### config.mk
export PLATFORM = ihp-sg13g2
export DESIGN_NAME = pilha_ctrl
export DESIGN_NICKNAME = d
export VERILOG_FILES = /design/src/rtl/pilha_ctrl.sv
export SDC_FILE = /design/constraint.sdc
export NUM_CORES = 1
export LEC_CHECK = 0
export BUFFER_PORTS_ARGS = -buffer_cell sg13g2_buf_2
export CAP_MARGIN = 30
export CORE_MARGIN = 20
export CORE_UTILIZATION = 50
export DETAILED_ROUTE_END_ITERATION = 8
export MAX_ROUTING_LAYER = Metal4
export PLACE_DENSITY = 0.81
export SKIP_CTS_REPAIR_TIMING = 1
export SYNTH_ARGS = -nofsm -noshare
export SYNTH_HDL_FRONTEND = slang
export SYNTH_SLANG_ARGS = --single-unit
### constraint.sdc
create_clock -name clock -period 3.08 [get_ports clock]
set_clock_uncertainty 0.1 [all_clocks]
set_input_delay 0.462 -clock clock [delete_from_list [all_inputs] [get_ports clock]]
set_output_delay 0.462 -clock clock [all_outputs]
set_load 0.01 [all_outputs]
### src/rtl/pilha_ctrl.sv
// pilha_ctrl: stack controller in front of a synchronous single-port RAM
// with 1-cycle read latency. Serves PUSH / POP / REPLACE over a valid/ready
// handshake, owns the stack pointer and reports full/empty/overflow/underflow.
// Optional macro PILHA_ERR_STICKY_EN: error flags stay set until err_clr or
// reset; when undefined they are one-cycle pulses alongside done in ERR.
module pilha_ctrl #(
   parameter int DATA_W = 16,
   parameter int ADDR_W = 5,
   parameter int DEPTH  = 32
) (
   input  logic              clock,
   input  logic              reset,
   input  logic              cmd_valid,
   output logic              cmd_ready,
   input  logic [1:0]        cmd_op,
   input  logic [DATA_W-1:0] cmd_data,
   input  logic              flush,
   input  logic              err_clr,
   output logic              done,
   output logic [DATA_W-1:0] rd_data,
   output logic              err_ovf,
   output logic              err_unf,
   output logic [ADDR_W:0]   depth,
   output logic              full,
   output logic              empty,
   output logic [ADDR_W-1:0] mem_addr,
   output logic [DATA_W-1:0] mem_wdata,
   output logic              mem_wren,
   input  logic [DATA_W-1:0] mem_rdata
);

   typedef enum logic [2:0] {
      S_IDLE    = 3'd0,
      S_WR      = 3'd1,
      S_RD      = 3'd2,
      S_RD_WAIT = 3'd3,
      S_DONE    = 3'd4,
      S_ERR     = 3'd5
   } state_t;

   localparam logic [1:0] OP_PUSH    = 2'b01;
   localparam logic [1:0] OP_POP     = 2'b10;
   localparam logic [1:0] OP_REPLACE = 2'b11;

   localparam logic [ADDR_W:0] DEPTH_C = DEPTH[ADDR_W:0];
   localparam logic [ADDR_W:0] SP_ONE  = {{ADDR_W{1'b0}}, 1'b1};

   state_t              state_q, state_d;
   logic [ADDR_W:0]     sp_q, sp_d;
   logic [1:0]          op_q, op_d;
   logic [DATA_W-1:0]   rd_data_q, rd_data_d;
   logic [ADDR_W-1:0]   mem_addr_q, mem_addr_d;
   logic [DATA_W-1:0]   mem_wdata_q, mem_wdata_d;
   logic [ADDR_W:0]     sp_m1;
   logic                full_w, empty_w;
   logic                ovf_set, unf_set;

   // Status is purely a function of the stack pointer (sp == entry count).
   assign full_w  = (sp_q == DEPTH_C);
   assign empty_w = (sp_q == '0);
   assign sp_m1   = sp_q - SP_ONE;

   // State, stack pointer and datapath registers; reset aborts any command.
   always_ff @(posedge clock or posedge reset) begin
      if (reset) begin
         state_q     <= S_IDLE;
         sp_q        <= '0;
         op_q        <= '0;
         rd_data_q   <= '0;
         mem_addr_q  <= '0;
         mem_wdata_q <= '0;
      end else begin
         state_q     <= state_d;
         sp_q        <= sp_d;
         op_q        <= op_d;
         rd_data_q   <= rd_data_d;
         mem_addr_q  <= mem_addr_d;
         mem_wdata_q <= mem_wdata_d;
      end
   end

   // Next-state logic; RAM address and write data are loaded at acceptance
   // so they are already stable in the WR/RD cycle.
   always_comb begin
      state_d     = state_q;
      sp_d        = sp_q;
      op_d        = op_q;
      rd_data_d   = rd_data_q;
      mem_addr_d  = mem_addr_q;
      mem_wdata_d = mem_wdata_q;
      ovf_set     = 1'b0;
      unf_set     = 1'b0;
      case (state_q)
         S_IDLE: begin
            if (flush) begin
               sp_d = '0;
            end else if (cmd_valid) begin
               case (cmd_op)
                  OP_PUSH: begin
                     op_d = cmd_op;
                     if (full_w) begin
                        state_d = S_ERR;
                     end else begin
                        state_d     = S_WR;
                        mem_addr_d  = sp_q[ADDR_W-1:0];
                        mem_wdata_d = cmd_data;
                     end
                  end
                  OP_POP: begin
                     op_d = cmd_op;
                     if (empty_w) begin
                        state_d = S_ERR;
                     end else begin
                        state_d    = S_RD;
                        mem_addr_d = sp_m1[ADDR_W-1:0];
                     end
                  end
                  OP_REPLACE: begin
                     op_d = cmd_op;
                     if (empty_w) begin
                        state_d = S_ERR;
                     end else begin
                        state_d     = S_WR;
                        mem_addr_d  = sp_m1[ADDR_W-1:0];
                        mem_wdata_d = cmd_data;
                     end
                  end
                  default: ;
               endcase
            end
         end
         S_WR: begin
            if (op_q == OP_PUSH) sp_d = sp_q + SP_ONE;
            state_d = S_DONE;
         end
         S_RD:      state_d = S_RD_WAIT;
         S_RD_WAIT: begin
            rd_data_d = mem_rdata;
            sp_d      = sp_m1;
            state_d   = S_DONE;
         end
         S_DONE:    state_d = S_IDLE;
         S_ERR: begin
            ovf_set = (op_q == OP_PUSH);
            unf_set = (op_q != OP_PUSH);
            state_d = S_IDLE;
         end
         default:   state_d = S_IDLE;
      endcase
   end

   assign cmd_ready = (state_q == S_IDLE);
   assign done      = (state_q == S_DONE) || (state_q == S_ERR);
   assign mem_wren  = (state_q == S_WR);
   assign mem_addr  = mem_addr_q;
   assign mem_wdata = mem_wdata_q;
   assign rd_data   = rd_data_q;
   assign depth     = sp_q;
   assign full      = full_w;
   assign empty     = empty_w;

`ifdef PILHA_ERR_STICKY_EN
   logic ovf_q, unf_q;

   // Sticky error flags; a new error in the clear cycle wins over err_clr.
   always_ff @(posedge clock or posedge reset) begin
      if (reset) begin
         ovf_q <= 1'b0;
         unf_q <= 1'b0;
      end else begin
         ovf_q <= ovf_set | (ovf_q & ~err_clr);
         unf_q <= unf_set | (unf_q & ~err_clr);
      end
   end

   assign err_ovf = ovf_q | ovf_set;
   assign err_unf = unf_q | unf_set;
`else
   logic unused_err_clr;
   assign unused_err_clr = err_clr;
   assign err_ovf        = ovf_set;
   assign err_unf        = unf_set;
`endif

endmodule

==> results.cfg <==
[grt]
grt_use_metal4_pct = 0
grt_antenna_before_repair = 0
grt.total_usage_pct = 9.180
groute.layer.metal3.usage_pct = 11.02
globalRoute.totalOverflow = 0
grt_first_pass_wirelength_mm = 12.47
globalRoute.busiestLayer = Metal2
grt_max_degree = 9
metal2_usage_pct = 15.88
grt_pass1_vias = 1859

[timing]
final.setup.tns_ns = 0
worstMarginPinSlew_ns = 0.2730
finalSetupViolations = 0
period_needed_ns = 1.706
grt_setup_unrepaired = false
min_period_over_period_pct = 55.41
fmax_mhz = 586.0
worst_slew_margin_rel_pct = 89.11
number_of_max_fanout_violations_in_the_final_report = 0
timing_max_transition_violations_final = 0
final_hold_viol_count = 0

[floorplanning]
die_h_um = 130.7
row_count = 23
initial_utilization_pct = 52.45
core_outline_area_um2 = 7845
nWellTaps = 0
die_w_um = 130.7
die_area_um2 = 17090
num_io_pins = 89

[route]
detail_route.drc_violations = 0
route.vias.total = 1698
drt_first_pass_iters = 4
wire_length_per_cell_um = 27.33
initialDrtViolationCount = 39
postRouteAntennaNets = 0
vias_per_cell = 5.679
detail_route.wirelength_mm = 8.172

[critical_path]
crit_fanout = 8
critical_path.n_buffers_inverters = 1
critPathSlowestCell = dfrbpq_1
worst_path_largest_cell_delay_ns = 0.24
critPathLaunchType = flop
cp-end-kind = primary output
crit_arrival_ns = 1.14
worst_setup_path_startpoint = depth[3]
critical_path_data_required_time_ns = 2.52
path_delay_family = simple AND/OR/NAND/NOR gates
crit_type = reg2out
regToRegStartpoint = state_q[0]
cells_along_the_critical_path = nor3_1 -> and2_1 -> nor2b_1 -> buf_2

[logic_synthesis]
synth.ff_latch_count = 48
post-synth-top-area-cell = dfrbpq_1
synthesis.instances = 194
synth_seq_area_share_pct = 57.14
yosys-top-cells-area = dfrbpq_1 57%, mux2_1 17%, o21ai_1 2.9%, nand2_1 2.1%, a21o_1 1.9%
synth_warnings = 1
syn-mean-instance-area_um2 = 21.21
postSynthNetCount = 233
yosysUniqueCellTypes = 31
synth_top_area_share_pct = 57.14
synthesis.area_um2 = 4115

[layout]
instances_no_fill = 299
fill_cells = 378
share_of_layout_cells_above_drive_strength_1_pct = 34.11
nNetsFinal = 340
layout_commonest_cell = buf_2
area_growth_pct = 22.35
most-common-layout-cells = 87 x buf_2, 48 x dfrbpq_1, 38 x mux2_1
diodes = 0

[power]
vdd.ir_drop.worst_mv = 3.063
pwr_density_cell_nw_per_um2 = 436.5
total_leakage_power_nw = 211.4

[place]
dpl.hpwl_mm = 6.771
placed_cells = 290
routability_congestion_estimate = 0.7367
numPortBuffers = 87

[clock_network]
cts.reportedPaths.clkPinSlew_ns = 0.04
max_buffers_root_to_sink = 2
cts_inserted_buffers = 9
worst_skew_pair.late_latency_ns = 0.22
htreeDepth = 3
cts_root_buffer = buf_4
clock_sink_count = 48
tritoncts = built

[min_path]
hold_class = reg2reg
hold_path_startpoint = op_q[1]

[run_status]
outcome = complete, no violations

[job]
drv_cap = 0
worst register-to-register path: stages (launching register included):
cell and delay (ns):
dfrbpq_1 0.25, buf_1 0.17, nor2b_1 0.29, nand2_2 0.18, buf_1 0.19, buf_1 0.20
mux2_1 0.19
sequential cells by signal (all words and copies together), names as in the netlist:
signal and cells:
state_q 3, mem_wdata 16, depth 6, op_q 2, mem_addr 5, rd_data 16
cell usage after synthesis:
master	count
dfrbpq_1	48
nor4_1	1
a221oi_1	1
xnor2_1	3
nor3_1	7
and3_1	2
nand2_2	2
nor3_2	2
and2_1	6
a22oi_1	3
a21oi_2	1
buf_1	3
or2_1	1
nor2b_1	7
buf_8	1
mux2_1	38
buf_16	1
nand2b_1	3
xor2_1	3
a21oi_1	7
nor2_1	6
nand4_1	1
nand2_1	12
nor2b_2	1
o21ai_1	13
or4_1	1
nand3_1	2
a21o_1	6
buf_2	2
buf_4	1
inv_1	9
layout make-up:
type                    instances  area, um^2  area share (%)
inverters                       9       48.99          0.9730
flip-flops and latches         48        2351           46.70
repair buffers                104       912.6           18.13
multi-input cells             129        1591           31.60
clock buffers                   9       130.6           2.595
metal layers:
layer,vias up,wire (um)
Metal2,767,4155
Metal5,-,0
Metal1,921,-
Metal4,0,34
Metal3,10,3982
path summary, 6_finish.rpt:
path	to	slack (ns)	depth (start not counted)
setup / recovery	empty	1.37	4
hold / removal	op_q[1]	0.20	2
setup reg to reg	rd_data[15]	1.40	6
hold reg to reg	op_q[1]	0.20	2
max in group asynchronous	mem_addr[3]	1.91	4
min in group asynchronous	mem_wdata[9]	0.47	2
kinds of logic after synthesis:
logic type / after synthesis / synth area share (%)
and+or+nand+nor: 54 / 12.04
DFF: 48 / 57.14
muxes: 38 / 16.76
AOI/OAI and AO/OA: 31 / 7.758
buffers and inverters: 17 / 4.189
xor gates and xnor gates: 6 / 2.116
power breakdown:
part           switching (mW)  internal, mW
clock network           0.124         0.107
logic                   0.304         0.352
registers               0.100          1.21
total                   0.528          1.67
metrics by stage:
stage               total power, mW  instance area, um^2  worst slack, ns  hold WS [ns]  util (%)
finish                        2.198                 5035            1.374        0.1990     64.18
floorplan                     1.681                 4115            1.471        0.1639         -
CTS                           2.222                 5035            1.368        0.2036     64.18
global route                  2.304                 5035            1.266        0.2168     64.18
detailed placement            1.989                 4904            1.215        0.1963     62.51
global placement              1.968                 4904            1.231        0.1782     62.51
No activity file was read; power rests on OpenSTA's default activity.
